==> config.mk <==
export PLATFORM = ihp-sg13g2
export DESIGN_NAME = muldiv_unit_mod
export DESIGN_NICKNAME = d
export VERILOG_FILES = /design/src/rtl/muldiv_pkg.sv /design/src/rtl/muldiv_step_mod.sv /design/src/rtl/muldiv_unit_mod.sv
export SDC_FILE = /design/constraint.sdc
export NUM_CORES = 1
export LEC_CHECK = 0
export BUFFER_PORTS_ARGS = -buffer_cell sg13g2_buf_2
export CORE_MARGIN = 20
export CORE_UTILIZATION = 40
export CTS_CLUSTER_DIAMETER = 120
export DETAILED_ROUTE_END_ITERATION = 10
export PLACE_DENSITY = 0.64
export SLEW_MARGIN = 20
export SYNTH_ARGS = -nofsm -noshare
export SYNTH_HDL_FRONTEND = slang
export SYNTH_SLANG_ARGS = --single-unit
==> constraint.sdc <==
create_clock -name clk -period 3 [get_ports clk]
set_clock_uncertainty 0.2 [all_clocks]
set_input_delay 0.15 -clock clk [delete_from_list [all_inputs] [get_ports clk]]
set_output_delay 0.15 -clock clk [all_outputs]
set_load 0.05 [all_outputs]
==> src/rtl/muldiv_pkg.sv <==
// Shared definitions for the iterative multiply/divide unit.
// Contents:
//   DATA_W_DEF / ADDR_W_DEF : default operand width and register-address width
//   CNT_W_DEF               : iteration counter width for the default operand width
//   op_e                    : operation encoding presented on op_i
//   state_e                 : control FSM states
package muldiv_pkg;

  localparam int DATA_W_DEF = 34;
  localparam int ADDR_W_DEF = 5;
  localparam int CNT_W_DEF  = $clog2(DATA_W_DEF) + 1;

  typedef enum logic [1:0] {
    OP_MUL  = 2'd0,
    OP_MULH = 2'd1,
    OP_DIV  = 2'd2,
    OP_REM  = 2'd3
  } op_e;

  typedef enum logic [1:0] {
    S_IDLE = 2'd0,
    S_CALC = 2'd1,
    S_DONE = 2'd2
  } state_e;

endpackage

==> src/rtl/muldiv_step_mod.sv <==
// One combinational iteration of the multiply/divide datapath.
// Ports:
//   is_div_i : 1 = restoring-divide step, 0 = shift-add multiply step
//   hi_i     : upper accumulator (multiply: product high word, divide: partial remainder)
//   lo_i     : lower accumulator (multiply: product low word / remaining multiplier bits,
//              divide: remaining dividend bits shifting out, quotient bits shifting in)
//   opnd_i   : multiplicand (multiply) or divisor (divide)
//   hi_o     : next upper accumulator
//   lo_o     : next lower accumulator
module muldiv_step_mod
  import muldiv_pkg::*;
#(
  parameter int DATA_W = DATA_W_DEF
) (
  input  logic              is_div_i,
  input  logic [DATA_W:0]   hi_i,
  input  logic [DATA_W-1:0] lo_i,
  input  logic [DATA_W-1:0] opnd_i,
  output logic [DATA_W:0]   hi_o,
  output logic [DATA_W-1:0] lo_o
);

  logic [DATA_W:0]   addend;
  logic [DATA_W:0]   sum;
  logic [DATA_W:0]   shifted;
  logic [DATA_W+1:0] diff;

  // Multiply consumes the multiplier LSB-first from lo_i[0]; the add result is one bit
  // wider than a word so the carry survives the right shift of the whole product.
  // Divide shifts the next dividend bit into the remainder and trial-subtracts the
  // divisor; the extra top bit of diff acts as the borrow that selects restore or keep.
  always_comb begin
    addend  = lo_i[0] ? {1'b0, opnd_i} : '0;
    sum     = hi_i + addend;
    shifted = {hi_i[DATA_W-1:0], lo_i[DATA_W-1]};
    diff    = {1'b0, shifted} - {2'b00, opnd_i};
    hi_o    = '0;
    lo_o    = '0;
    if (is_div_i) begin
      if (diff[DATA_W+1]) begin
        hi_o = shifted;
        lo_o = {lo_i[DATA_W-2:0], 1'b0};
      end else begin
        hi_o = diff[DATA_W:0];
        lo_o = {lo_i[DATA_W-2:0], 1'b1};
      end
    end else begin
      hi_o = {1'b0, sum[DATA_W:1]};
      lo_o = {sum[0], lo_i[DATA_W-1:1]};
    end
  end

endmodule

==> src/rtl/muldiv_unit_mod.sv <==
// Iterative unsigned multiply/divide unit feeding register-file write port 3.
// Ports:
//   clk, rst_n   : clock (rising edge) and asynchronous active-low reset
//   start_i      : request a new operation, accepted only when the unit is idle
//   op_i         : 0=MUL low word, 1=MULH high word, 2=DIV quotient, 3=REM remainder
//   operand_a_i  : multiplicand / dividend
//   operand_b_i  : multiplier / divisor
//   dest_addr_i  : destination register index
//   busy_o       : unit occupied, core must stall
//   result_o     : result word, held after the write strobe
//   wb_addr_o    : destination register index, held after the write strobe
//   wb_en_o      : one-cycle register-file write strobe
module muldiv_unit_mod
  import muldiv_pkg::*;
#(
  parameter int DATA_W = DATA_W_DEF,
  parameter int ADDR_W = ADDR_W_DEF
) (
  input  logic              clk,
  input  logic              rst_n,
  input  logic              start_i,
  input  logic [1:0]        op_i,
  input  logic [DATA_W-1:0] operand_a_i,
  input  logic [DATA_W-1:0] operand_b_i,
  input  logic [ADDR_W-1:0] dest_addr_i,
  output logic              busy_o,
  output logic [DATA_W-1:0] result_o,
  output logic [ADDR_W-1:0] wb_addr_o,
  output logic              wb_en_o
);

  localparam int CntW = $clog2(DATA_W) + 1;
  localparam logic [CntW-1:0] LastCnt = CntW'(DATA_W - 1);

  state_e            state_q;
  op_e               op_q;
  logic [CntW-1:0]   cnt_q;
  logic [DATA_W:0]   hi_q;
  logic [DATA_W-1:0] lo_q;
  logic [DATA_W-1:0] opnd_q;
  logic              div0_q;
  logic [ADDR_W-1:0] dest_q;
  logic              busy_q;
  logic              wb_en_q;
  logic [DATA_W-1:0] result_q;
  logic [ADDR_W-1:0] wb_addr_q;

  logic [DATA_W:0]   hi_d;
  logic [DATA_W-1:0] lo_d;
  logic [DATA_W-1:0] result_d;
  logic              is_div;
  logic              start_div;
  logic              start_ok;

  assign is_div    = (op_q == OP_DIV) || (op_q == OP_REM);
  assign start_div = (op_e'(op_i) == OP_DIV) || (op_e'(op_i) == OP_REM);
  // busy_q is still set during the strobe cycle, so a request there is ignored.
  assign start_ok  = start_i && !busy_q;

  muldiv_step_mod #(.DATA_W(DATA_W)) u_step (
    .is_div_i (is_div),
    .hi_i     (hi_q),
    .lo_i     (lo_q),
    .opnd_i   (opnd_q),
    .hi_o     (hi_d),
    .lo_o     (lo_d)
  );

  // Result word selection once iteration is finished. A zero divisor skips CALC,
  // so lo_q still holds the original dividend, which is exactly the REM answer.
  always_comb begin
    result_d = lo_q;
    unique case (op_q)
      OP_MUL:  result_d = lo_q;
      OP_MULH: result_d = hi_q[DATA_W-1:0];
      OP_DIV:  result_d = div0_q ? '1 : lo_q;
      OP_REM:  result_d = div0_q ? lo_q : hi_q[DATA_W-1:0];
      default: result_d = lo_q;
    endcase
  end

  // Control FSM with registered outputs. The write strobe is registered while
  // leaving DONE, so it appears one edge after DONE is entered; busy stays high
  // through that strobe cycle and drops on the following edge.
  always_ff @(posedge clk or negedge rst_n) begin
    if (!rst_n) begin
      state_q   <= S_IDLE;
      op_q      <= OP_MUL;
      cnt_q     <= '0;
      hi_q      <= '0;
      lo_q      <= '0;
      opnd_q    <= '0;
      div0_q    <= 1'b0;
      dest_q    <= '0;
      busy_q    <= 1'b0;
      wb_en_q   <= 1'b0;
      result_q  <= '0;
      wb_addr_q <= '0;
    end else begin
      unique case (state_q)
        S_IDLE: begin
          wb_en_q <= 1'b0;
          busy_q  <= 1'b0;
          if (start_ok) begin
            op_q   <= op_e'(op_i);
            dest_q <= dest_addr_i;
            cnt_q  <= '0;
            hi_q   <= '0;
            busy_q <= 1'b1;
            if (start_div) begin
              lo_q   <= operand_a_i;
              opnd_q <= operand_b_i;
            end else begin
              lo_q   <= operand_b_i;
              opnd_q <= operand_a_i;
            end
            if (start_div && (operand_b_i == '0)) begin
              div0_q  <= 1'b1;
              state_q <= S_DONE;
            end else begin
              div0_q  <= 1'b0;
              state_q <= S_CALC;
            end
          end
        end
        S_CALC: begin
          hi_q  <= hi_d;
          lo_q  <= lo_d;
          cnt_q <= cnt_q + 1'b1;
          if (cnt_q == LastCnt) begin
            state_q <= S_DONE;
          end
        end
        S_DONE: begin
          wb_en_q   <= 1'b1;
          result_q  <= result_d;
          wb_addr_q <= dest_q;
          state_q   <= S_IDLE;
        end
        default: state_q <= S_IDLE;
      endcase
    end
  end

  assign busy_o    = busy_q;
  assign wb_en_o   = wb_en_q;
  assign result_o  = result_q;
  assign wb_addr_o = wb_addr_q;

endmodule

Word-level counts from Yosys, hierarchy flattened --
Cells that the tools add are included.
Word-level totals: bits of input ports 78, bits in registers 161, logic and storage cells 61
Cells by class: add/subtract/negate cells 3, equal/unequal tests 10, reductions and logical operators 13, multiplexer cells 23
Operator list (count):
- $mux 34 | 7
- $pmux 34 s4 | 1
- $mux 35 | 3
- $pmux 35 s2 | 1
- $pmux 34 s2 | 1
- $sub 35x34->36 | 1
- $add 35x35->35 | 1
- $logic_not 34->1 | 1
- $pmux 7 s2 | 1
- $eq 2x2->1 const B | 5
- $add 7x1->7 const B | 1
- $eq 7x6->1 const B | 1
- $mux 7 | 1
- $mux 2 | 3
- $reduce_and 2->1 | 3
- $eq 2x1->1 const B | 2
- $logic_not 2->1 | 2
- $ne 2x2->1 const B | 2
- $pmux 2 s2 | 1
- $reduce_bool 2->1 | 2
- $mux 1 | 3
- $logic_and 1x1->1 | 2
- $logic_or 1x1->1 | 2
- $pmux 1 s2 | 1
- $logic_not 1->1 | 1

Longest topological paths before layout --
Gate-level depths: netlist of the first run.
word-level depth 6, gate-level depth with buffers 20

By module --
From an unflattened synthesis of the first run, not the netlist that was laid out.
Second synthesis, totals: cell total of the unflattened synthesis 1914, area, all modules 25589.6 um2
Modules (own cells, without submodules):
- muldiv_unit_mod | area each 14455.8 um2, cells an instance 823, instances 1
- muldiv_step_mod | area each 11133.8 um2, cells an instance 1091, instances 1

Worst setup path before layout of the first run --
OpenSTA, ideal clock, no wires.
path kind register -> register, start register opnd_q[14], end register hi_q[32], slack 0.568 ns, library setup time 0.132 ns, data arrival time 2.100 ns, stages on the path, launching flop included 20, cells stage by stage dfrbpq_1 buf_8 buf_4 nand2b_1 a21oi_1 o21ai_1 nand4_1 a221oi_1 o21ai_1 buf_2 o21ai_1 and4_1 buf_2 a21o_1 buf_4 buf_4 nor3_1 o21ai_1 and4_2 nand4_1
Between the ends: longest elaborated chain between the ends 4, elaborated cells between the ends (all ways) 6, classes of those cells 2 x add/sub; 4 x mux
RTL lines:
- start: declaration | line muldiv_unit_mod.sv:40 | logic [DATA_W-1:0] opnd_q;
- start signal: assignment | line muldiv_unit_mod.sv:112 | opnd_q <= operand_b_i;
- start signal: assignment | line muldiv_unit_mod.sv:115 | opnd_q <= operand_a_i;
- $mux 34 or $sub 35x34->36 (tied branches) | line muldiv_step_mod.sv:33, muldiv_step_mod.sv:36
- $add 35x35->35 or $mux 35 (tied branches) | line muldiv_step_mod.sv:34, muldiv_step_mod.sv:40
- $mux 35 * | line muldiv_step_mod.sv:39 | if (is_div_i) begin
- $pmux 35 s2 * | line muldiv_unit_mod.sv:100 | unique case (state_q)
- end signal: assignment | line muldiv_unit_mod.sv:127 | hi_q <= hi_d;
- end: declaration | line muldiv_unit_mod.sv:38 | logic [DATA_W:0] hi_q;
Every way passes the cells marked *; elsewhere a longest branch is shown, timed or not. A chain may end at the register's enable or synchronous reset.

Worst setup path in the final report of the first run --
start register opnd_q[10], end register hi_q[19]
The elaborated chain is that of the path after synthesis.

==> summary.md, run 1 <==
| Metric | Value |
|---|---|
| Status | finished with violations |
| Failing checks | max-fanout violations |
| Die W | between 200 and 300 µm |
| Final setup fails | 0 |
| Psw | 6.623 mW |
| Initial core utilization | 40.70% |
| XOR/XNOR Fraction of Synth Area | 8.180% |
| Compound-gate portion of the synthesized area | 19.80% |
| Final setup margin | 0.1208 ns |
| Crit path max-delay family | compound AO/OA/AOI/OAI gates |
| N_diodes | 0 |
| Die area | 86,220 µm² |
| Remaining Overflow, GRT | 0 |
| Die Height | approximately 290 µm |
| Drt drc | 0 |
| Top-area cell type share of the netlist area | 30.65% |
| Non-Filler Instances | 2,285 |
| Crit path max fanout | 8 |
| Leakage power | 2288 nW |
| Logic pwr share | 53.3% |
| Pwr per Cell Area | 534.2 nW/µm² |
| Yosys reg bits | roughly 160 |
| Tcrit/Tclk final | approximately 96% |
| Total power | around 16 mW |
| CP arrival | 2.93 ns |
| Syn Nets | between 2,000 and 2,500 |
| Site Rows | 66 |
| Post-Route Utilization | 46.79% |
| Type of the tightest min-delay check | in2reg |
| Vias per inst | roughly 6.6 |
| Synth top area cells | dfrbpq_1, o21ai_1, nand2_1 |
| Crit end category | flop |
| Cell count after synthesis | approximately 2,000 |
| Largest family of logic cells by synthesized area | simple AND/OR/NAND/NOR gates |
| Placed Cells | 2,112 |
| Metal3 Usage GRT | approximately 16% |
| Minimum clock period | 2.879 ns |
| CP startpoint kind | flop |
| Syn Std Cell Area | 25,730 µm² |
| Via count of the first global-routing pass | between 10,000 and 15,000 |
| Simple-gate portion of the synthesized area | 25.30% |
| Tap cells | 0 |
| Mux share of post-synthesis cell area | 4.591% |
| DRT iter0 DRCs | 1,011 |
| Antenna Nets Post-Route | 0 |
| Reg clk slew, reported paths | around 0.03 ns |
| Sequential Power Share | 31.8% |
| Largest net degree at the start of global routing | 17 |
| DP HPWL | 51,310 µm |
| Number of max-fanout violations in the final report | 1 |
| Root Buffer | buf_8 |
| First-pass GRT wire length | 102,000 µm |
| F_max | between 300 and 400 MHz |
| Critical Path RT | just over 3 ns |
| Crit-path cells | nor2b_1, nor4_1, a221oi_1, buf_2, a221oi_1, o21ai_1, o21ai_1, o21ai_1, and4_1, a21o_1, buf_4, buf_1, nand2b_1, a21o_1, nand4_1, xnor2_1, o21ai_1 |
| Max-slew violations | 0 |
| Clock power share | approximately 15% |
| Switching share of power | roughly two fifths |
| Layout area overhead | 14.98% |
| H-tree depth | 5 |
| Core area | roughly 63,000 µm² |
| GRT Metal2 Usage | 25.11% |
| Worst path max stage delay | ~0.25 ns |
| Relative slew slack | 75.45% |
| GR peak layer | Metal2 |
| Metal4 Track Usage GR | 0.4947% |
| Cell taking the most area after synthesis | dfrbpq_1 |
| Total track usage | 10.09% |
| GP Congestion | 0.5540 |
| Synth unique cells | between 40 and 50 |
| Clk Latency, worst-skew pair | between 0.3 and 0.4 ns |
| Final nets | 2,364 |
| Routed WL | about 67,000 µm |
| IO buf count | 118 |
| Syn avg cell area | 13.05 µm² |
| Max-cap violations | 0 |
| CTS tree | built |
| Crit path top cell by count | o21ai_1 |
| Worst slew pin tran | between 0.6 and 0.7 ns |
| YS warnings | 1 |
| Share of layout cells above drive strength 1 | 9.059% |
| Crit Path Class | reg2reg |
| Placement Setup Slack | 0.1276 ns |
| Routed via count | 15,090 |
| Clock buffer depth | 3 |
| Antenna violations before repair | 0 |
| P_int | a little over 9 mW |
| Crit path buf inv count | 3 |
| Clk sinks | 161 |
| Peak VDD IR | slightly above 10 mV |
| Pre-Repair DR Iteration Count | 7 |
| Sequential area share after synthesis | 30.65% |
| Fillers | roughly 3,800 |
| Final hold violations | 0 |
| IO Pins | about 120 |
| CP max stage cell | dfrbpq_1 |
| DR WL/cell | 29.25 µm |
| Cts bufs inserted | 49 |
path summary, 6_finish.rpt:
kind,start,end,slack (ns),cells past startpoint
setup / recovery,opnd_q[10],hi_q[19],0.12,17
hold / removal,operand_b_i[19],lo_q[19],0.05,5
setup reg to reg,opnd_q[10],hi_q[19],0.12,17
hold reg to reg,result_o[18],result_o[18],0.08,2
max in group asynchronous,rst_n,opnd_q[5],1.54,5
min in group asynchronous,rst_n,hi_q[32],0.25,2
synth_stat cells, drive strengths merged:
| cell | count |
|---|---|
| nand2 | 282 |
| nor4 | 20 |
| nand3b | 8 |
| nor2b | 38 |
| or4 | 3 |
| xnor2 | 102 |
| and2 | 40 |
| and4 | 3 |
| or3 | 4 |
| a21o | 23 |
| a221oi | 18 |
| nand3 | 90 |
| nand4 | 25 |
| inv | 67 |
| nand2b | 66 |
| xor2 | 43 |
| or2 | 10 |
| buf | 231 |
| a21oi | 140 |
| mux2 | 65 |
| a22oi | 53 |
| nor3 | 36 |
| o21ai | 296 |
| dfrbpq | 161 |
| nor2 | 137 |
| and3 | 11 |
flip-flops by register name, indices dropped and copies added, names as in the netlist:
| name | flops |
|---|---|
| state_q | 2 |
| wb_addr_o | 5 |
| result_o | 34 |
| op_q | 2 |
| lo_q | 34 |
| cnt_q | 7 |
| busy_o | 1 |
| hi_q | 35 |
| dest_q | 5 |
| opnd_q | 34 |
| wb_en_o | 1 |
| div0_q | 1 |
worst min-delay path, stage by stage:
cell	delay, ns
buf_2	0.12
nand2_1	0.07
nand3_1	0.08
o21ai_1	0.07
o21ai_1	0.07
power by group through the flow:
| stage | Combinational, mW | Sequential, mW | Clock, mW |
|---|---|---|---|
| after floorplan | 6.46 | 4.96 | 0 |
| after global placement | 7.96 | 5.01 | 0 |
| after detailed placement | 8.07 | 5.03 | 0 |
| after CTS | 8.23 | 5.02 | 2.37 |
| after global routing | 9.22 | 5.13 | 2.47 |
| final | 8.42 | 5.03 | 2.36 |
stage by stage:
step	hold slack, ns	area (µm²)	TNS (ns)
after floorplan	0.04701	25730	0
after global placement	0.07313	26110	0
after detailed placement	0.07725	26110	0
after CTS	0.01018	29470	0
after global routing	0.01592	29590	-0.007643
final	0.04643	29590	0
layer usage:
| metal | routed length (µm) | part of all wire [%] |
|---|---|---|
| Metal4 | 4041 | 6.0 |
| Metal2 | 33450 | 50 |
| Metal5 | 90 | 0.13 |
| Metal3 | 29250 | 44 |
kinds of logic (layout without fill, tap and decap cells):
| kind of cell | count (synthesis) | count (layout) |
|---|---|---|
| buffers and inverters | 298 | 611 |
| xor gates and xnor gates | 145 | 145 |
| muxes | 65 | 65 |
| and+or+nand+nor | 773 | 773 |
| DFF | 161 | 161 |
| AOI/OAI and AO/OA | 530 | 530 |
placed cells by master (no fill, tap or decap), types with 2 or more instances in the layout:
cell,netlist,final
a22oi_1,53,53
nand3_1,90,90
a221oi_1,18,18
buf_2,37,132
nor2_1,134,134
nand3b_1,8,8
or4_1,3,3
nand2_2,3,3
and2_1,40,40
a21oi_2,2,2
o21ai_1,296,296
buf_8,28,34
nor4_2,2,5
nand4_1,25,25
a21o_1,23,23
buf_1,140,245
nand2b_1,66,66
xor2_1,43,43
and4_1,2,2
nand2_1,279,279
and3_1,11,11
buf_16,6,16
mux2_1,64,64
nor4_1,18,15
or2_1,9,9
a21oi_1,138,138
nor3_1,35,35
inv_1,64,65
nor2b_1,37,37
nor2_2,3,3
xnor2_1,102,102
or3_1,3,3
dlygate4sd3_1,0,113
inv_4,2,2
dfrbpq_1,161,161
buf_4,20,3
cell type report:
class / instances / area (µm²) / share of cell area [%]
multi-input combinational: 1513 / 14930 / 50.44
sequential: 161 / 7887 / 26.66
timing repair buffer: 494 / 4888 / 16.52
clock buffer: 49 / 1504 / 5.084
inverter: 67 / 377.4 / 1.276
clock inverter: 1 / 5.443 / 0.01840
timing repair:
action	in CTS	in global routing
endpoints found under the setup margin	0	16
resized for setup	0	4
hold buffers	113	0
setup buffers	0	10
hold endpoints to repair	85	0
No activity file was read; power rests on OpenSTA's default activity.
==> run 2, diff against run 1 <==
--- a/config.mk
+++ b/config.mk
@@ -5,12 +5,14 @@
 export SDC_FILE = /design/constraint.sdc
 export NUM_CORES = 1
 export LEC_CHECK = 0
+export ABC_AREA = 1
 export BUFFER_PORTS_ARGS = -buffer_cell sg13g2_buf_2
+export CORE_ASPECT_RATIO = 1.25
 export CORE_MARGIN = 20
 export CORE_UTILIZATION = 40
 export CTS_CLUSTER_DIAMETER = 120
 export DETAILED_ROUTE_END_ITERATION = 10
-export PLACE_DENSITY = 0.64
+export PLACE_DENSITY = 0.65
 export SLEW_MARGIN = 20
 export SYNTH_ARGS = -nofsm -noshare
 export SYNTH_HDL_FRONTEND = slang
==> summary.md, run 2 <==
| Metric | Value |
|---|---|
| Synth top area cells | dfrbpq_1, nand2_1, o21ai_1 |
| Top-area cell type share of the netlist area | a little under two fifths |
| Max-slew violations | 0 |
| Pwr per Cell Area | about 370 nW/µm² |
| CP max stage cell | dfrbpq_2 |
| Crit path top cell by count | nand2_2 |
| F_max | about 350 MHz |
| CTS tree | built |
| Vias per inst | between 6 and 7 |
| Non-Filler Instances | 2,118 |
| IO buf count | 118 |
| Placement Setup Slack | -0.0006475 ns |
| Setup TNS Final | 0 ns |
| Type of the tightest min-delay check | reg2reg |
| Most frequent cells in the layout | nand2_1, inv_1, buf_1 |
| Drt drc | 0 |
| First-pass GRT wire length | approximately 84,000 µm |
| Total track usage | 9.646% |
| Clk Latency, worst-skew pair | 0.41 ns |
| Antenna Nets Post-Route | 0 |
| Tap cells | 0 |
| YS warnings | 1 |
| RSZ-0062 raised after global routing | yes |
| Clk sinks | around 160 |
| Die W | ~250 µm |
| Routed WL | roughly 55,000 µm |
| DR WL/cell | 26.20 µm |
| Commonest non-fill, non-tap cell in the layout | nand2_1 |
| Fillers | between 3,000 and 4,000 |
| Crit Path Class | reg2reg |
| Site Rows | 67 |
| N_diodes | 0 |
| Crit end category | flop |
| Clock buffer depth | 3 |
| WL Metal4 | 3350 µm |
| Synth unique cells | 34 |
| Sequential area share after synthesis | 36.88% |
| Critical Path RT | 3.08 ns |
| Minimum clock period | 2.873 ns |
| Core area | 52,270 µm² |
| Synth top cells by count | nand2_1, inv_1, dfrbpq_1 |
| Remaining Overflow, GRT | 0 |
| H-tree depth | 5 |
| Syn Std Cell Area | about 21,000 µm² |
| IO Pins | 119 |
| Cell count after synthesis | 1,694 |
| Die Height | roughly 300 µm |
| Max-cap violations | 0 |
| Leakage power | 1762 nW |
| Worst slew pin tran | 0.4221 ns |
| Yosys reg bits | 161 |
| Largest register FFs | 35 |
| Final setup margin | 0.1273 ns |
| Cell taking the most area after synthesis | dfrbpq_1 |
| Crit path max fanout | 7 |
| Largest net degree at the start of global routing | 17 |
| Fin Hold WS | 0.08836 ns |
| Cell with the most instances after synthesis | nand2_1 |
| Metal2 Wirelength | between 20,000 and 30,000 µm |
| Hold Path Origin | wb_addr_o[1] |
| Reg clk slew, reported paths | 0.03 ns |
| CP startpoint kind | flop |
| Layout area overhead | 25.38% |
| Root Buffer | buf_8 |
| Placed Cells | approximately 1,900 |
| Relative slew slack | between 80% and 90% |
| Die area | 73,690 µm² |
| DRT iter0 DRCs | 866 |
| Cts bufs inserted | 49 |
| Ys flop type | dfrbpq_1 |
| Peak VDD IR | approximately 10 mV |
| Via count of the first global-routing pass | 12,690 |
| Syn Nets | 1,772 |
| Final setup fails | 0 |
| Final nets | 2,197 |
| Initial core utilization | 40.92% |
| Crit path from | opnd_q[0] |
| Failing checks | max-fanout violations |
| Syn avg cell area | 12.63 µm² |
| Routed via count | 13,320 |
| Status | finished with violations |
| DP HPWL | 42,740 µm |
| Metal3 Routed Length | 23,220 µm |
| Worst path max stage delay | 0.21 ns |
| Final hold violations | 0 |
| CP arrival | between 2 and 3 ns |
| Tcrit/Tclk final | between 90% and 100% |
| Share of layout cells above drive strength 1 | 14.87% |
| Number of max-fanout violations in the final report | 1 |
| Antenna violations before repair | 0 |
| GP Congestion | a little over 0.5 |
| Pre-Repair DR Iteration Count | 5 |
| FF-to-FF Start | opnd_q[0] |
| Largest Register | hi_q |
run 2: changes by cell type after synthesis, sizes merged, moves of 31 or more:
| cell | delta |
|---|---|
| mux2 | -63 |
| buf | -133 |
| inv | +167 |
| xnor2 | -66 |
| o21ai | -142 |
| nand2 | +32 |
| nand2b | -46 |
| and2 | -31 |
| xor2 | -36 |
run 2: layer usage:
layer | global-route usage [%] | vias to the layer above | part of all wire [%]
Metal5 | 0 | - | 0.031
Metal4 | 0.2890 | 6 | 6.0
Metal3 | 14.71 | 499 | 42
Metal2 | 24.71 | 6171 | 52
Metal1 | - | 6640 | -
run 2: area by class of cell:
type,instances,area (µm²),share of cell area (%)
flip-flops and latches,161,7904,29.47
multi-input cells,1201,11300,42.14
repair buffers,472,4783,17.83
clock buffers,49,1504,5.609
inverters,234,1321,4.925
clock inverters,1,5.443,0.02030
run 2: cells by family (layout without fill, tap and decap cells):
group	Yosys count	count (layout)	synth area share, %
buffers and inverters	332	756	10.70
xor gates and xnor gates	43	43	2.918
and+or+nand+nor	701	701	27.57
AOI/OAI and AO/OA	455	455	21.76
muxes	2	2	0.1697
DFF	161	161	36.88
run 2: path summary, 6_finish.rpt:
kind,end,slack [ns],cells past startpoint
setup reg to reg,hi_q[9],0.13,37
min in group asynchronous,opnd_q[3],0.34,3
hold reg to reg,wb_addr_o[1],0.09,2
hold / removal,wb_addr_o[1],0.09,2
max in group asynchronous,opnd_q[31],1.51,6
setup / recovery,hi_q[9],0.13,37
run 2: critical path: cells and delay by family (launching register included):
family	cells	cell delay, ns
AND/OR/NAND/NOR	32	1.85
buffers and inverters	3	0.32
AO/OA/AOI/OAI	2	0.15
flip-flops	1	0.21
run 2: repair_timing:
item	CTS	global route
resized for setup	0	41
hold buffers	108	7
pin swaps	1	18
setup buffers	3	73
setup endpoints to repair	1	36
hold endpoints to repair	77	26
run 2: metrics by stage:
| step | instance area [µm²] | utilization [%] | power, mW |
|---|---|---|---|
| floorplan | 21390 | - | 6.250 |
| global placement | 22720 | 43.47 | 6.952 |
| detailed placement | 22720 | 43.47 | 6.994 |
| CTS | 26030 | 49.80 | 9.456 |
| global route | 26820 | 51.31 | 10.37 |
| finish | 26820 | 51.31 | 9.802 |
run 2: report_power, final:
group,switching [mW],internal (mW)
Clock,0.751,1.59
Combinational,2.29,1.54
Sequential,0.232,3.40
Total,3.27,6.53
==> run 3, diff against run 2 <==
--- a/config.mk
+++ b/config.mk
@@ -6,13 +6,13 @@
 export NUM_CORES = 1
 export LEC_CHECK = 0
 export ABC_AREA = 1
-export BUFFER_PORTS_ARGS = -buffer_cell sg13g2_buf_2
 export CORE_ASPECT_RATIO = 1.25
 export CORE_MARGIN = 20
 export CORE_UTILIZATION = 40
 export CTS_CLUSTER_DIAMETER = 120
 export DETAILED_ROUTE_END_ITERATION = 10
-export PLACE_DENSITY = 0.65
+export DONT_BUFFER_PORTS = 1
+export PLACE_DENSITY = 0.62
 export SLEW_MARGIN = 20
 export SYNTH_ARGS = -nofsm -noshare
 export SYNTH_HDL_FRONTEND = slang
==> summary.md, run 3 (same netlist as run 2, synthesis figures left out) <==
| Metric | Value |
|---|---|
| Status | finished with violations |
| Failing checks | max-fanout violations |
| Die Height | about 300 µm |
| Final nets | 2,040 |
| Layout area overhead | 19.84% |
| CP max stage cell | dfrbpq_2 |
| Type of the tightest min-delay check | in2reg |
| Die area | between 70,000 and 80,000 µm² |
| Vias per inst | 6.509 |
| DRT iter0 DRCs | 894 |
| CTS tree | built |
| Drt drc | 0 |
| DP HPWL | ~40,000 µm |
| Via count of the first global-routing pass | approximately 12,000 |
| Most frequent cells in the layout | nand2_1, inv_1, buf_1 |
| Crit path top cell by count | nand2_2 |
| Routed via count | between 10,000 and 15,000 |
| Non-Filler Instances | 1,961 |
| Leakage power | between 1500 and 2000 nW |
| CP startpoint kind | flop |
| Fin Hold WS | 0.03415 ns |
| Site Rows | 67 |
| N_diodes | 0 |
| Pre-Repair DR Iteration Count | 5 |
| F_max | 358.2 MHz |
| Tcrit/Tclk final | 93.05% |
| Tap cells | 0 |
| Relative slew slack | 80.81% |
| Max-slew violations | 0 |
| Cts bufs inserted | 49 |
| Max-cap violations | 0 |
| Largest register FFs | 35 |
| Worst slew pin tran | 0.4811 ns |
| Hold Path Origin | op_i[1] |
| DR top layer | Metal5 |
| Placed Cells | 1,743 |
| Largest Register | hi_q |
| Footprint of the multi-input gates | approximately 11,000 µm² |
| Antenna Nets Post-Route | 0 |
| Clock buffer depth | 3 |
| Worst path max stage delay | 0.20 ns |
| Final hold violations | 0 |
| Largest net degree at the start of global routing | 162 |
| Clk Latency, worst-skew pair | 0.38 ns |
| Metal2 Wirelength | 28,510 µm |
| Initial core utilization | 40.92% |
| GP Congestion | 0.5260 |
| Placement Setup Slack | 0.04705 ns |
| IO Pins | between 100 and 150 |
| Finished Cell Area | roughly 26,000 µm² |
| Crit path max fanout | 7 |
| First-pass GRT wire length | 81,900 µm |
| WL Metal4 | 2986 µm |
| Critical Path Stages | 36 |
| Reg2Reg Depth | 36 |
| Root Buffer | buf_8 |
| Pwr per Cell Area | between 300 and 400 nW/µm² |
| Fillers | between 3,000 and 4,000 |
| DR WL/cell | 28.34 µm |
| Crit end category | flop |
| Crit path buf inv count | 3 |
| Minimum clock period | roughly 2.8 ns |
| IO buf count | 0 |
| Total power | 9.656 mW |
| Area after DPL | 21,520 µm² |
| Peak VDD IR | 14.47 mV |
| Number of max-fanout violations in the final report | 6 |
| Antenna violations before repair | 0 |
| Commonest non-fill, non-tap cell in the layout | nand2_1 |
| Die W | 246.8 µm |
| Critical Path RT | 3.06 ns |
| Remaining Overflow, GRT | 0 |
| Final setup margin | between 0.2 and 0.25 ns |
| Crit path from | lo_q[33] |
| Reg clk slew, reported paths | 0.03 ns |
| Post-Route Utilization | 49.04% |
| WHS Path Cells | 4 |
| Routed WL | roughly 56,000 µm |
| Setup TNS Final | 0 ns |
| FF-to-FF Start | lo_q[33] |
| H-tree depth | 5 |
| Share of layout cells above drive strength 1 | 9.434% |
| CP arrival | about 2.9 ns |
| Clk sinks | between 150 and 200 |
| Sequential cell area | 7898 µm² |
| Crit Path Class | reg2reg |
| Crit path max-delay family | simple AND/OR/NAND/NOR gates |
| Final setup fails | 0 |
| Total track usage | 9.479% |
| Core area | ~52,000 µm² |
| Metal3 Routed Length | 24,060 µm |
run 3: changes by cell type in the layout (fill, tap and decap cells not counted), sizes merged:
cell         previous run  this run
dlygate4sd3           115       128
buf                   406       236
run 3: worst paths after layout:
kind / slack [ns] / to
min in group asynchronous: 0.16 / lo_q[27]
worst max-delay path: 0.21 / hi_q[3]
worst min register to register: 0.10 / wb_addr_o[4]
max in group asynchronous: 1.93 / lo_q[0]
worst max register to register: 0.21 / hi_q[3]
worst min-delay path: 0.03 / lo_q[32]
run 3: layout make-up:
class,count,share of cell area [%]
multi-input combinational,1201,43.86
sequential,161,30.81
timing repair buffer,315,14.29
clock buffer,49,5.868
inverter,234,5.146
clock inverter,1,0.02123
run 3: timing repair:
item                       in CTS  in global routing
setup buffers                   0                 24
gates resized for setup         0                 26
hold buffers                  123                  8
setup endpoints to repair       0                 35
hold endpoints to repair      227                 55
run 3: routing by layer:
metal / track usage [%] / vias to the layer above
Metal2: 23.75 / 5932
Metal1: - / 6347
Metal4: 0.2359 / 8
Metal5: 0 / -
Metal3: 14.90 / 478
run 3: worst register-to-register path: cells and delay by family, from the launching register on:
family	cells	stage delay (ns)
AO/OA/AOI/OAI	1	0.11
buffers and inverters	3	0.28
flip-flops	1	0.20
AND/OR/NAND/NOR	32	1.87
run 3: where the power goes:
group          internal (mW)  switching [mW]
Combinational           1.47            2.22
Clock                   1.58           0.742
Sequential              3.40           0.237
Total                   6.45            3.20
